**config.mk**
```make
export PLATFORM = ihp-sg13g2
export DESIGN_NAME = conv_seq_fsm
export DESIGN_NICKNAME = d
export VERILOG_FILES = /design/src/rtl/conv_seq_fsm.sv
export SDC_FILE = /design/constraint.sdc
export NUM_CORES = 1
export LEC_CHECK = 0
export ABC_AREA = 1
export BUFFER_PORTS_ARGS = -buffer_cell sg13g2_buf_4
export CORE_UTILIZATION = 55
export CTS_CLUSTER_SIZE = 6
export DETAILED_ROUTE_END_ITERATION = 10
export GPL_ROUTABILITY_DRIVEN = 1
export PLACE_DENSITY = 0.8
export SLEW_MARGIN = 10
export SYNTH_ARGS = -nofsm -noshare
export SYNTH_HDL_FRONTEND = slang
export SYNTH_SLANG_ARGS = --single-unit
```
**constraint.sdc**
```tcl
create_clock -name CLK100MHZ -period 1.8 [get_ports CLK100MHZ]
set_input_delay 0.18 -clock CLK100MHZ [delete_from_list [all_inputs] [get_ports CLK100MHZ]]
set_output_delay 0.18 -clock CLK100MHZ [all_outputs]
set_load 0.01 [all_outputs]
```
**src/rtl/conv_seq_fsm.sv**
```systemverilog
// ============================================================================
// Module   : conv_seq_fsm
// Brief    : Frame sequencer driving MCU read/write addresses, sop/eop/chblk
//            and the Conv valid strobe over one or more block passes.
// Revision : 1.0 - initial release
// ============================================================================
`default_nettype none

module conv_seq_fsm #(
    parameter int NB_ADDRESS = 4,
    parameter int LATENCY    = 3,
    parameter int NB_BLK     = 4
) (
    input  logic                  CLK100MHZ,
    input  logic                  rst,
    input  logic                  i_start,
    input  logic                  i_next_data,
    input  logic [NB_BLK-1:0]     i_nblk,
    output logic [NB_ADDRESS-1:0] o_RAddr,
    output logic [NB_ADDRESS-1:0] o_WAddr,
    output logic                  o_sop,
    output logic                  o_eop,
    output logic                  o_chblk,
    output logic                  o_valid,
    output logic [NB_BLK-1:0]     o_blk
);

    localparam int c_CNT_W = (LATENCY > 1) ? $clog2(LATENCY) : 1;

    localparam logic [NB_ADDRESS-1:0] c_ADDR_MAX  = '1;
    localparam logic [NB_ADDRESS-1:0] c_ADDR_ZERO = '0;
    localparam logic [NB_ADDRESS-1:0] c_ADDR_ONE  = {{(NB_ADDRESS-1){1'b0}}, 1'b1};
    localparam logic [NB_ADDRESS:0]   c_LAT       = (NB_ADDRESS+1)'(LATENCY);
    localparam logic [NB_BLK-1:0]     c_BLK_ONE   = {{(NB_BLK-1){1'b0}}, 1'b1};
    localparam logic [c_CNT_W-1:0]    c_CNT_ONE   = {{(c_CNT_W-1){1'b0}}, 1'b1};
    localparam logic [c_CNT_W-1:0]    c_CNT_LAST  = c_CNT_W'(LATENCY - 1);

    typedef enum logic [1:0] {
        ST_IDLE  = 2'd0,
        ST_RUN   = 2'd1,
        ST_DRAIN = 2'd2,
        ST_CHBLK = 2'd3
    } state_t;

    state_t                  state_q, state_d;
    logic [NB_ADDRESS-1:0]   raddr_q, raddr_d;
    logic [NB_ADDRESS-1:0]   waddr_q, waddr_d;
    logic [NB_BLK-1:0]       blk_q, blk_d;
    logic [c_CNT_W-1:0]      cnt_q, cnt_d;
    logic                    sop_q, sop_d;
    logic                    eop_q, eop_d;
    logic                    chblk_q, chblk_d;
    logic                    valid_q, valid_d;
    logic                    start_q;
    logic                    next_q;

    logic                    w_start_rise;
    logic                    w_next_rise;
    logic [NB_BLK-1:0]       w_nblk_eff;
    logic                    w_more_blk;

    assign w_start_rise = i_start & ~start_q;
    assign w_next_rise  = i_next_data & ~next_q;
    assign w_nblk_eff   = (i_nblk == '0) ? c_BLK_ONE : i_nblk;
    assign w_more_blk   = (({1'b0, blk_q} + {1'b0, c_BLK_ONE}) < {1'b0, w_nblk_eff});

    // Edge registers track the input levels even in reset, so a level held
    // high across reset release never looks like a fresh edge.
    always_ff @(posedge CLK100MHZ) begin
        start_q <= i_start;
        next_q  <= i_next_data;
        if (rst) begin
            state_q <= ST_IDLE;
            raddr_q <= '0;
            waddr_q <= '0;
            blk_q   <= '0;
            cnt_q   <= '0;
            sop_q   <= 1'b0;
            eop_q   <= 1'b1;
            chblk_q <= 1'b0;
            valid_q <= 1'b0;
        end else begin
            state_q <= state_d;
            raddr_q <= raddr_d;
            waddr_q <= waddr_d;
            blk_q   <= blk_d;
            cnt_q   <= cnt_d;
            sop_q   <= sop_d;
            eop_q   <= eop_d;
            chblk_q <= chblk_d;
            valid_q <= valid_d;
        end
    end

    always_comb begin
        state_d = state_q;
        raddr_d = raddr_q;
        waddr_d = waddr_q;
        blk_d   = blk_q;
        cnt_d   = cnt_q;
        sop_d   = sop_q;
        eop_d   = eop_q;
        chblk_d = 1'b0;
        valid_d = valid_q;

        case (state_q)
            ST_IDLE: begin
                sop_d   = 1'b0;
                eop_d   = 1'b1;
                valid_d = 1'b0;
                if (w_start_rise) begin
                    state_d = ST_RUN;
                    raddr_d = c_ADDR_ZERO;
                    waddr_d = c_ADDR_ZERO;
                    blk_d   = '0;
                    valid_d = 1'b1;
                    sop_d   = 1'b1;
                    eop_d   = 1'b0;
                end else if (w_next_rise) begin
                    raddr_d = raddr_q + c_ADDR_ONE;
                end
            end

            ST_RUN: begin
                // Write side trails reads by the pipeline depth: max(0, RAddr-LATENCY).
                waddr_d = ({1'b0, raddr_q} < c_LAT) ? c_ADDR_ZERO : (waddr_q + c_ADDR_ONE);
                if (raddr_q == c_ADDR_MAX) begin
                    state_d = ST_DRAIN;
                    valid_d = 1'b0;
                    cnt_d   = '0;
                end else begin
                    raddr_d = raddr_q + c_ADDR_ONE;
                end
            end

            ST_DRAIN: begin
                if (cnt_q == c_CNT_LAST) begin
                    raddr_d = c_ADDR_ZERO;
                    waddr_d = c_ADDR_ZERO;
                    sop_d   = 1'b0;
                    if (w_more_blk) begin
                        state_d = ST_CHBLK;
                        chblk_d = 1'b1;
                    end else begin
                        state_d = ST_IDLE;
                        eop_d   = 1'b1;
                    end
                end else begin
                    cnt_d   = cnt_q + c_CNT_ONE;
                    waddr_d = waddr_q + c_ADDR_ONE;
                end
            end

            ST_CHBLK: begin
                state_d = ST_RUN;
                blk_d   = blk_q + c_BLK_ONE;
                raddr_d = c_ADDR_ZERO;
                waddr_d = c_ADDR_ZERO;
                valid_d = 1'b1;
                sop_d   = 1'b1;
            end

            default: begin
                state_d = ST_IDLE;
            end
        endcase
    end

    assign o_RAddr = raddr_q;
    assign o_WAddr = waddr_q;
    assign o_sop   = sop_q;
    assign o_eop   = eop_q;
    assign o_chblk = chblk_q;
    assign o_valid = valid_q;
    assign o_blk   = blk_q;

endmodule

`default_nettype wire
```
== After elaboration in Yosys (flattened, before gate mapping) ==
Index checks and enable logic that the tools add are counted.
W data, S select, Z words.

* Register bits: 22
* Input port bits: 8
* Output and inout port bits: 16
* Logic and storage cells: 80

* Add/sub/neg operators: 5
* $lt $le $gt $ge: 2
* Eq/ne operators: 12
* Muxes and demuxes: 29
* Bitwise operators: 6
* Reduce and logical (&&, ||, !) cells: 15

{| class="wikitable"
|+ Operators with widths
! cell !! number
|-
| $mux W4 || 8
|-
| $pmux W4 S4 || 2
|-
| $add A4 B1 Y4 const B || 3
|-
| $mux W2 || 6
|-
| $ne A2 B2 Y1 const B || 6
|-
| $reduce_and A3 Y1 || 4
|-
| $pmux W2 S4 || 1
|-
| $pmux W4 S2 || 1
|-
| $mux W1 || 7
|-
| $eq A2 B2 Y1 const B || 3
|-
| $pmux W1 S3 || 2
|-
| $reduce_and A2 Y1 || 3
|-
| $reduce_bool A2 Y1 || 3
|-
| $reduce_bool A3 Y1 || 2
|-
| $add A4 B1 Y5 const B || 1
|-
| $lt A5 B4 Y1 || 1
|-
| $eq A4 B4 Y1 const B || 1
|-
| $logic_not A4 Y1 || 1
|-
| $lt A4 B2 Y1 const B || 1
|-
| $not A1 Y1 || 4
|-
| $pmux W2 S2 || 1
|-
| $ne A3 B3 Y1 const B || 1
|-
| $reduce_or A3 Y1 || 1
|-
| $add A2 B1 Y2 const B || 1
|-
| 4 further kinds || 5
|}

== Longest topological paths before layout ==
Gate-level depths: netlist (run 1).

* Depth after elaboration: 6
* Gate-level depth with buffers: 11
* Depth with buffers taken out: 11

== Worst setup path after synthesis (run 1) ==
Ideal clock, no wire load.

* Path kind: register to register
* Start: register blk_q[0], in the netlist o_blk[0]
* End: register eop_q, in the netlist o_eop
* Library setup time: 0.125 ns
* Data arrival time: 0.865 ns
* Path slack: 0.809 ns
* Stages on the path, launching flop included: 10
* Buffers on the path: 0
* Period minus slack after synthesis: 0.991 ns
* Cells stage by stage: dfrbpq_1 nand2_2 xnor2_1 inv_2 a21oi_2 nand2_1 nand2_2 nand3_1 nand3_1 nand3_1

* Longest elaborated chain between the ends: 4

{| class="wikitable"
|+ Ends and longest elaborated chain
! what !! RTL line !! source
|-
| start: declaration || 48 || <nowiki>logic [NB_BLK-1:0] blk_q, blk_d;</nowiki>
|-
| start signal: assignment || 86 || <nowiki>blk_q <= blk_d;</nowiki>
|-
| $add A4 B1 Y5 || 65 || <nowiki>assign w_more_blk = (({1'b0, blk_q} + {1'b0, c_BLK_ONE}) < {1'b0, w_nblk_eff});</nowiki>
|-
| $lt A5 B4 Y1 || 65 ||
|-
| $ne A2 B2 Y1 (no line) || - ||
|-
| $reduce_and A3 Y1 (no line) || - ||
|-
| end signal: assignment || 89 || <nowiki>eop_q <= eop_d;</nowiki>
|-
| end: declaration || 51 || <nowiki>logic eop_q, eop_d;</nowiki>
|}

Every way passes these cells.
A chain may end at the register's enable or synchronous reset.

== Worst setup path after layout (run 1) ==
* Start: register blk_q[0], in the netlist o_blk[0]
* End: register chblk_q, in the netlist o_chblk

* Longest elaborated chain between the ends: 3

{| class="wikitable"
|+ Ends and longest elaborated chain
! what !! RTL line !! source
|-
| $add A4 B1 Y5 || 65 ||
|-
| $lt A5 B4 Y1 || 65 ||
|-
| $mux W1 || 141 || <nowiki>if (w_more_blk) begin</nowiki>
|-
| end signal: assignment || 90 || <nowiki>chblk_q <= chblk_d;</nowiki>
|-
| end: declaration || 52 || <nowiki>logic chblk_q, chblk_d;</nowiki>
|}

Every way passes these cells.

==> results of run 1 <==
-- cell usage in the layout (no fill, tap or decap), types with 2 or more instances in the layout --
| cell type | instances |
|---|---|
| nor3_2 | 3 |
| nand2_1 | 28 |
| xnor2_1 | 2 |
| buf_4 | 23 |
| nor2b_1 | 2 |
| nand2_2 | 5 |
| nor3_1 | 5 |
| nand3_1 | 9 |
| nand2b_1 | 2 |
| dfrbpq_1 | 22 |
| nor2_2 | 5 |
| inv_1 | 18 |
| o21ai_1 | 3 |
| a21oi_1 | 22 |
| nor2_1 | 10 |
| inv_2 | 7 |
| tiehi | 22 |
| buf_2 | 5 |
-- state kept, by name, indices dropped and copies added (netlist names) --
signal,cells
o_valid,1
state_q,2
next_q,1
start_q,1
o_WAddr,4
cnt_q,2
o_sop,1
o_RAddr,4
o_eop,1
o_blk,4
o_chblk,1
-- cell families (layout without fill, tap and decap cells) --
group,Yosys count,after routing,synth area share (%)
other,1,22,0.337
and+or+nand+nor,73,73,29.7
AOI/OAI and AO/OA,27,27,11.8
xor gates and xnor gates,2,2,1.35
buffers and inverters,24,54,6.74
DFF,22,22,50.0
-- layout make-up --
type / count / area, sq um
repair buffers: 24 / 341
tie cells: 22 / 160
fillers: 197 / 1050
flip-flops and latches: 22 / 1080
clock inverters: 2 / 10.9
clock buffers: 5 / 45.4
multi-input cells: 102 / 924
inverters: 23 / 138
-- worst max-delay path, cell delays in order, from the launching register on --
cell      delay, ns
dfrbpq_1       0.28
nand2_2        0.09
xnor2_1        0.12
inv_2          0.05
a21oi_2        0.06
nand2_1        0.08
nand2_2        0.04
nand3_1        0.16
nor4_1         0.16
-- how the worst max path moves through the flow --
stage                   from      end  slack [ns]  depth (start not counted)
global placement    o_blk[0]  o_chblk        0.64                          8
detailed placement  o_blk[0]  o_chblk        0.64                          8
finish              o_blk[0]  o_chblk        0.60                          8
global route        o_blk[0]  o_chblk        0.47                          8
floorplan           o_blk[0]    o_eop        0.81                          9
CTS                 o_blk[0]  o_chblk        0.60                          8
-- metrics by stage --
stage	util (%)	area [sq um]	setup WS [ns]	hold slack, ns
final	72.0	2700	0.601	0.0642
after global routing	72.0	2700	0.474	0.0355
after CTS	72.0	2700	0.602	0.0532
after detailed placement	70.5	2640	0.640	0.276
after global placement	70.5	2640	0.640	0.275
after floorplan	-	2310	0.809	0.212
-- layer usage --
metal   track usage (%)  vias up
Metal4                0        0
Metal3             8.78       20
Metal1                -      576
Metal2             15.3      454
Metal5                0        -
-- where the power goes --
| group | internal [mW] | switching [mW] | total, mW |
|---|---|---|---|
| logic | 0.162 | 0.253 | 0.415 |
| registers | 0.769 | 0.0564 | 0.825 |
| clock network | 0.0590 | 0.103 | 0.162 |
==> impl_results.html, run 1 <==
<table>
<tr><th>Metric</th><th>Value</th></tr>
<tr><th colspan="2">Status</th></tr>
<tr><td>Status</td><td>finished, final reports clean</td></tr>
<tr><th colspan="2">Floorplan</th></tr>
<tr><td>Die footprint</td><td>9520 sq um</td></tr>
<tr><td>Starting Density</td><td>57.5%</td></tr>
<tr><td>Die height</td><td>between 90 and 100 um</td></tr>
<tr><td>Die Wd</td><td>97.6 um</td></tr>
<tr><td>Count of boundary I/O pins</td><td>24</td></tr>
<tr><td>Std cell rows</td><td>16</td></tr>
<tr><td>Tap cell count</td><td>0</td></tr>
<tr><td>Total core area</td><td>approximately 3700 sq um</td></tr>
<tr><th colspan="2">Logic synthesis</th></tr>
<tr><td>Most instantiated cells after synthesis</td><td>nand2_1 (28), a21oi_1 (22), dfrbpq_1 (22), inv_1 (16), nor2_1 (10)</td></tr>
<tr><td>Yosys warns</td><td>1</td></tr>
<tr><td>Area share of the leading cell type in the synthesized netlist</td><td>50.0%</td></tr>
<tr><td>Mean area per synthesized cell</td><td>14.5 sq um</td></tr>
<tr><td>Post-synthesis cell type with the largest combined area</td><td>dfrbpq_1</td></tr>
<tr><td>Post-Synthesis Cell Area</td><td>2150 sq um</td></tr>
<tr><td>Most numerous cell in the Yosys netlist</td><td>nand2_1</td></tr>
<tr><td>Biggest area contributors in the synthesized netlist</td><td>dfrbpq_1 (50%), nand2_1 (9.4%), a21oi_1 (9.3%)</td></tr>
<tr><td>Sequential-to-total area share from yosys stat</td><td>50.0%</td></tr>
<tr><td>Synth Instances</td><td>~150</td></tr>
<tr><td>Most instantiated flip-flop cell in the synthesis netlist</td><td>dfrbpq_1</td></tr>
<tr><td>Synth cell types</td><td>23</td></tr>
<tr><td>Number of synthesized register bits</td><td>22</td></tr>
<tr><th colspan="2">Global route</th></tr>
<tr><td>Total global routing overflow</td><td>0</td></tr>
<tr><td>Vias in the first global route</td><td>1,034</td></tr>
<tr><td>Global-route wire length before repair</td><td>a little under 6000 um</td></tr>
<tr><td>Initial antenna violation count</td><td>0</td></tr>
<tr><td>Maximum number of pins on one net before global-route repair</td><td>9</td></tr>
<tr><td>All-layer global routing usage</td><td>5.81%</td></tr>
<tr><th colspan="2">Routing</th></tr>
<tr><td>Final wirelength</td><td>3640 um</td></tr>
<tr><td>Wire length per cell</td><td>18.2 um</td></tr>
<tr><td>Remaining number of nets flagged by the antenna check after routing</td><td>0</td></tr>
<tr><td>Number of vias per cell after detailed routing</td><td>approximately 5.3</td></tr>
<tr><td>WL Metal2</td><td>2060 um</td></tr>
<tr><td>DR iter-0 viols</td><td>80</td></tr>
<tr><td>Number of optimization iterations in the first detailed-route pass</td><td>4</td></tr>
<tr><td>Remaining routing DRC violations</td><td>0</td></tr>
<tr><td>Highest routed layer</td><td>Metal4</td></tr>
<tr><td>Wire length on Metal3</td><td>1490 um</td></tr>
<tr><td>Wire length on Metal4</td><td>90 um</td></tr>
<tr><td>Via count</td><td>between 1k and 1.5k</td></tr>
<tr><th colspan="2">Clock network</th></tr>
<tr><td>Clock tree root buffer cell</td><td>buf_2</td></tr>
<tr><td>Post_cts resized</td><td>0</td></tr>
<tr><td>Clock latency of the later-clocked register in the worst-skew pair</td><td>0.20 ns</td></tr>
<tr><td>Worst-case clock buffer depth</td><td>2</td></tr>
<tr><td>CTS H-Tree Depth</td><td>2</td></tr>
<tr><td># clock sinks</td><td>22</td></tr>
<tr><td>Clk pin slew, worst setup/hold paths</td><td>around 0.070 ns</td></tr>
<tr><td>CTS Hold Bufs</td><td>0</td></tr>
<tr><td>Num CTS Buffers</td><td>5</td></tr>
<tr><td>Count of buffers added by post-CTS timing repair for setup</td><td>0</td></tr>
<tr><td>TritonCTS clock tree</td><td>built</td></tr>
<tr><th colspan="2">Worst setup path</th></tr>
<tr><td>Kind of start point of the critical path</td><td>flop</td></tr>
<tr><td>Reg2reg setup slack</td><td>0.60 ns</td></tr>
<tr><td>Number of cells on the worst reg-to-reg path</td><td>8</td></tr>
<tr><td>Category of the most critical setup path</td><td>flop to flop</td></tr>
<tr><td>Largest fanout on the critical path</td><td>6</td></tr>
<tr><td>Sort of element at the end of the critical path</td><td>flop</td></tr>
<tr><td>Worst path arrival time</td><td>about 1.2 ns</td></tr>
<tr><td>Worst Path Required</td><td>1.84 ns</td></tr>
<tr><td>Startpoint of the lowest-slack register-to-register path</td><td>o_blk[0]</td></tr>
<tr><td>Capturing point of the worst reg2reg path</td><td>o_chblk</td></tr>
<tr><th colspan="2">Power and ir drop</th></tr>
<tr><td>Pwr Density</td><td>about 520 nW/um^2</td></tr>
<tr><td>Leakage dissipation</td><td>76.3 nW</td></tr>
<tr><td>Worst vdd rail ir drop</td><td>about 4300 uV</td></tr>
<tr><td>Overall power consumption</td><td>1.40 mW</td></tr>
<tr><th colspan="2">Cells and area</th></tr>
<tr><td>Fin cells</td><td>200</td></tr>
<tr><td>Area growth, synth to finish</td><td>25.2%</td></tr>
<tr><td>Fraction of final layout cells sized beyond drive strength 1</td><td>25.0%</td></tr>
<tr><td>Nets</td><td>208</td></tr>
<tr><td>Count of inserted antenna diode cells</td><td>0</td></tr>
<tr><th colspan="2">Placed design</th></tr>
<tr><td>Placed instance count</td><td>193</td></tr>
<tr><td>Port Buffers</td><td>23</td></tr>
<tr><td>Half-perimeter wire length of the detailed placement result</td><td>3030 um</td></tr>
<tr><td>GP Congestion</td><td>0.460</td></tr>
<tr><th colspan="2">Timing</th></tr>
<tr><td>Actual transition at the worst max-transition pin</td><td>between 0.2 and 0.25 ns</td></tr>
<tr><td>Number of setup violations in the final report</td><td>0</td></tr>
<tr><td>Final Hold Viols</td><td>0</td></tr>
<tr><td>Number of max-fanout violations in the final report</td><td>0</td></tr>
<tr><td>Worst-case headroom to the max-slew limit</td><td>90.2%</td></tr>
<tr><td>RSZ-0062 raised after global routing</td><td>false</td></tr>
<tr><td>Total negative slack for setup checks</td><td>0 ns</td></tr>
<tr><td>Max Clock Freq</td><td>~830 MHz</td></tr>
<tr><td>Clock period minus final worst setup slack</td><td>1.20 ns</td></tr>
<tr><td>Worst Skew</td><td>0.00898 ns</td></tr>
<tr><td>Count of final max-slew check failures</td><td>0</td></tr>
<tr><td>Period utilisation layout</td><td>66.6%</td></tr>
<tr><th colspan="2">Run</th></tr>
<tr><td>Number of max-cap violations</td><td>0</td></tr>
<tr><th colspan="2">Worst hold path</th></tr>
<tr><td>Number of instances on the worst hold path</td><td>1</td></tr>
<tr><td>Type of the tightest min-delay check</td><td>input pin to flop</td></tr>
<tr><td>Endpoint of the worst hold path</td><td>start_q</td></tr>
<tr><td>HP Start</td><td>i_start</td></tr>
</table>
Power figures use the tool's default switching activity.
==> run 2, diff against run 1 <==
CORE_UTILIZATION = 50   (was 55)
PLACE_DENSITY = 0.77   (was 0.8)
clock period = 1 ns   (was 1.8 ns; I/O delays follow)
==> impl_results.html, run 2 (synthesis results as in run 1) <==
<table>
<tr><th>Metric</th><th>Value</th></tr>
<tr><th colspan="2">Cells and area</th></tr>
<tr><td>Reg area</td><td>1090 sq um (+1.5%)</td></tr>
<tr><td>Area growth, synth to finish</td><td>37.9%</td></tr>
<tr><td>Fin cells</td><td>225 (+13%)</td></tr>
<tr><td>Highest-count cells in the layout ignoring fill and taps</td><td>nand2_1 (24), buf_4 (23), buf_1 (23), tiehi (22), a21oi_1 (18)</td></tr>
<tr><td>Filler instances</td><td>177 (-10%)</td></tr>
<tr><td>Fraction of final layout cells sized beyond drive strength 1</td><td>32.9% (+7.9 points)</td></tr>
<tr><td>Commonest non-fill, non-tap cell in the layout</td><td>nand2_1</td></tr>
<tr><td>Count of inserted antenna diode cells</td><td>0 (unchanged)</td></tr>
<tr><td>Multi-input gate area in the final layout</td><td>974 sq um (+5.5%)</td></tr>
<tr><td>Nets</td><td>233 (+12%)</td></tr>
<tr><th colspan="2">Status</th></tr>
<tr><td>Status</td><td>finished with violations</td></tr>
<tr><td>Violated checks</td><td>setup timing</td></tr>
<tr><th colspan="2">Worst setup path</th></tr>
<tr><td>Sort of element at the end of the critical path</td><td>flop</td></tr>
<tr><td>Startpoint of the lowest-slack register-to-register path</td><td>o_blk[1]</td></tr>
<tr><td>Category of the most critical setup path</td><td>flop to flop</td></tr>
<tr><td>Capturing point of the worst reg2reg path</td><td>state_q[1]</td></tr>
<tr><td>Largest fanout on the critical path</td><td>4 (-2)</td></tr>
<tr><td>Worst Path Required</td><td>1.07 ns (-0.77 ns)</td></tr>
<tr><td>Number of cells on the worst reg-to-reg path</td><td>9 (+1)</td></tr>
<tr><td>Worst path arrival time</td><td>1.14 ns (-0.10 ns)</td></tr>
<tr><td>Kind of start point of the critical path</td><td>flop</td></tr>
<tr><td>Reg2reg setup slack</td><td>-0.07 ns (-0.67 ns)</td></tr>
<tr><th colspan="2">Timing</th></tr>
<tr><td>Number of setup violations in the final report</td><td>6 (+6)</td></tr>
<tr><td>Worst-case headroom to the max-slew limit</td><td>94.0% (+3.7 points)</td></tr>
<tr><td>Actual transition at the worst max-transition pin</td><td>0.151 ns (-0.0939 ns)</td></tr>
<tr><td>Max Clock Freq</td><td>934 MHz (+12%)</td></tr>
<tr><td>Clock period minus final worst setup slack</td><td>1.07 ns (-0.129 ns)</td></tr>
<tr><td>PnR worst setup slack</td><td>-0.0707 ns (-0.671 ns)</td></tr>
<tr><td>Count of final max-slew check failures</td><td>0 (unchanged)</td></tr>
<tr><td>Period utilisation layout</td><td>107% (+40 points)</td></tr>
<tr><td>Number of max-fanout violations in the final report</td><td>0 (unchanged)</td></tr>
<tr><td>Final Hold Viols</td><td>0 (unchanged)</td></tr>
<tr><td>RSZ-0062 raised after global routing</td><td>true</td></tr>
<tr><td>Worst Skew</td><td>0.00646 ns (-0.00252 ns)</td></tr>
<tr><th colspan="2">Floorplan</th></tr>
<tr><td>Die footprint</td><td>10,100 sq um (+6.4%)</td></tr>
<tr><td>Starting Density</td><td>54.5% (-3.0 points)</td></tr>
<tr><td>Std cell rows</td><td>16 (unchanged)</td></tr>
<tr><td>Tap cell count</td><td>0 (unchanged)</td></tr>
<tr><td>Total core area</td><td>3950 sq um (+5.4%)</td></tr>
<tr><td>Count of boundary I/O pins</td><td>24 (unchanged)</td></tr>
<tr><td>Die height</td><td>101 um (+3.1%)</td></tr>
<tr><td>Die Wd</td><td>101 um (+3.1%)</td></tr>
<tr><th colspan="2">Worst hold path</th></tr>
<tr><td>Type of the tightest min-delay check</td><td>input pin to flop</td></tr>
<tr><td>Number of instances on the worst hold path</td><td>2 (+1)</td></tr>
<tr><td>HP Start</td><td>rst</td></tr>
<tr><td>Endpoint of the worst hold path</td><td>state_q[0]</td></tr>
<tr><th colspan="2">Routing</th></tr>
<tr><td>Remaining number of nets flagged by the antenna check after routing</td><td>0 (unchanged)</td></tr>
<tr><td>Via count</td><td>1,173 (+12%)</td></tr>
<tr><td>Number of optimization iterations in the first detailed-route pass</td><td>4 (unchanged)</td></tr>
<tr><td>DR iter-0 viols</td><td>70 (-13%)</td></tr>
<tr><td>Remaining routing DRC violations</td><td>0 (unchanged)</td></tr>
<tr><td>Wire length on Metal3</td><td>1690 um (+13%)</td></tr>
<tr><td>Wire length on Metal4</td><td>126 um (+40%)</td></tr>
<tr><td>Wire length per cell</td><td>18.9 um (+3.9%)</td></tr>
<tr><td>Final wirelength</td><td>4260 um (+17%)</td></tr>
<tr><td>Number of vias per cell after detailed routing</td><td>5.21 (-0.70%)</td></tr>
<tr><td>WL Metal2</td><td>2450 um (+19%)</td></tr>
<tr><th colspan="2">Clock network</th></tr>
<tr><td>Clock latency of the later-clocked register in the worst-skew pair</td><td>0.19 ns (about the same)</td></tr>
<tr><td>TritonCTS clock tree</td><td>built</td></tr>
<tr><td>Clock tree root buffer cell</td><td>buf_2</td></tr>
<tr><td># clock sinks</td><td>22 (unchanged)</td></tr>
<tr><td>CTS H-Tree Depth</td><td>2 (unchanged)</td></tr>
<tr><td>Worst-case clock buffer depth</td><td>2 (unchanged)</td></tr>
<tr><td>Clk pin slew, worst setup/hold paths</td><td>0.07 ns (about the same)</td></tr>
<tr><td>Num CTS Buffers</td><td>5 (unchanged)</td></tr>
<tr><th colspan="2">Global route</th></tr>
<tr><td>Maximum number of pins on one net before global-route repair</td><td>9 (unchanged)</td></tr>
<tr><td>Global-route wire length before repair</td><td>6570 um (+10%)</td></tr>
<tr><td>Initial antenna violation count</td><td>0 (unchanged)</td></tr>
<tr><td>Total global routing overflow</td><td>0 (unchanged)</td></tr>
<tr><td>Vias in the first global route</td><td>1,177 (+14%)</td></tr>
<tr><td>All-layer global routing usage</td><td>6.00% (+0.19 points)</td></tr>
<tr><th colspan="2">Placed design</th></tr>
<tr><td>Port Buffers</td><td>23 (unchanged)</td></tr>
<tr><td>GP Congestion</td><td>0.470 (+2.4%)</td></tr>
<tr><td>Half-perimeter wire length of the detailed placement result</td><td>3210 um (+6.1%)</td></tr>
<tr><td>Placed instance count</td><td>203 (+5.2%)</td></tr>
<tr><th colspan="2">Power and ir drop</th></tr>
<tr><td>Worst vdd rail ir drop</td><td>11,200 uV (+160%)</td></tr>
<tr><td>Overall power consumption</td><td>2.70 mW (+93%)</td></tr>
<tr><td>Leakage dissipation</td><td>80.4 nW (+5.4%)</td></tr>
<tr><td>Pwr Density</td><td>910 nW/um^2 (+75%)</td></tr>
<tr><th colspan="2">Run</th></tr>
<tr><td>Number of max-cap violations</td><td>0 (unchanged)</td></tr>
</table>
run 2: metal layers:
metal   part of all wire [%]  GRT usage (%)
Metal3                    40           9.45
Metal4                   3.0              0
Metal2                    57           15.2
Metal5                     0              0
run 2: worst max path at each step:
stage                     startpoint    endpoint  slack [ns]
final                       o_blk[1]  state_q[1]       -0.07
after global routing        o_blk[1]  state_q[0]       -0.14
after CTS                   o_blk[0]       o_eop       -0.05
after detailed placement    o_blk[1]     o_chblk       -0.07
after global placement    state_q[0]  o_RAddr[2]        0.03
after floorplan             o_blk[0]       o_eop       0.009
run 2: final cells by class:
type	instances	share of cell area (%)
tie cells	22	5.38
multi-input cells	102	32.8
clock buffers	5	1.53
inverters	23	4.83
repair buffers	49	18.3
flip-flops and latches	22	36.8
clock inverters	2	0.367
run 2: through the flow:
| step | util (%) | TNS, ns | hold WS [ns] | worst slack [ns] | instance area [sq um] |
|---|---|---|---|---|---|
| 6_report | 75.2 | -0.209 | 0.0635 | -0.0707 | 2970 |
| 5_1_grt | 75.2 | -1.21 | 0.0526 | -0.143 | 2970 |
| 4_1_cts | 71.8 | -0.140 | 0.0599 | -0.0489 | 2830 |
| 3_5_place_dp | 68.7 | -0.171 | 0.196 | -0.0708 | 2710 |
| 3_3_place_gp | 68.7 | 0 | 0.195 | 0.0337 | 2710 |
| 2_1_floorplan | - | 0 | 0.132 | 0.00943 | 2310 |
run 2: critical path: stages, from the launching register on:
cell and delay (ns):
dfrbpq_2 0.21, nand2_2 0.07, xnor2_1 0.11, inv_2 0.05, a21oi_2 0.07, nand2_2 0.07
nand2_2 0.04, nand3_1 0.13, buf_1 0.11, a21oi_1 0.08
run 2: what timing repair did:
| action | CTS | global route |
|---|---|---|
| resized for setup | 5 | 19 |
| setup endpoints to repair | 11 | 15 |
| hold endpoints to repair | 2 | 0 |
| setup buffers | 3 | 10 |
| hold buffers | 2 | 0 |
| pin swaps | 6 | 9 |
run 2: power by group:
group	switching, mW	internal [mW]	total, mW
logic	0.550	0.387	0.936
registers	0.0768	1.40	1.48
clock network	0.184	0.106	0.290
total	0.810	1.89	2.70
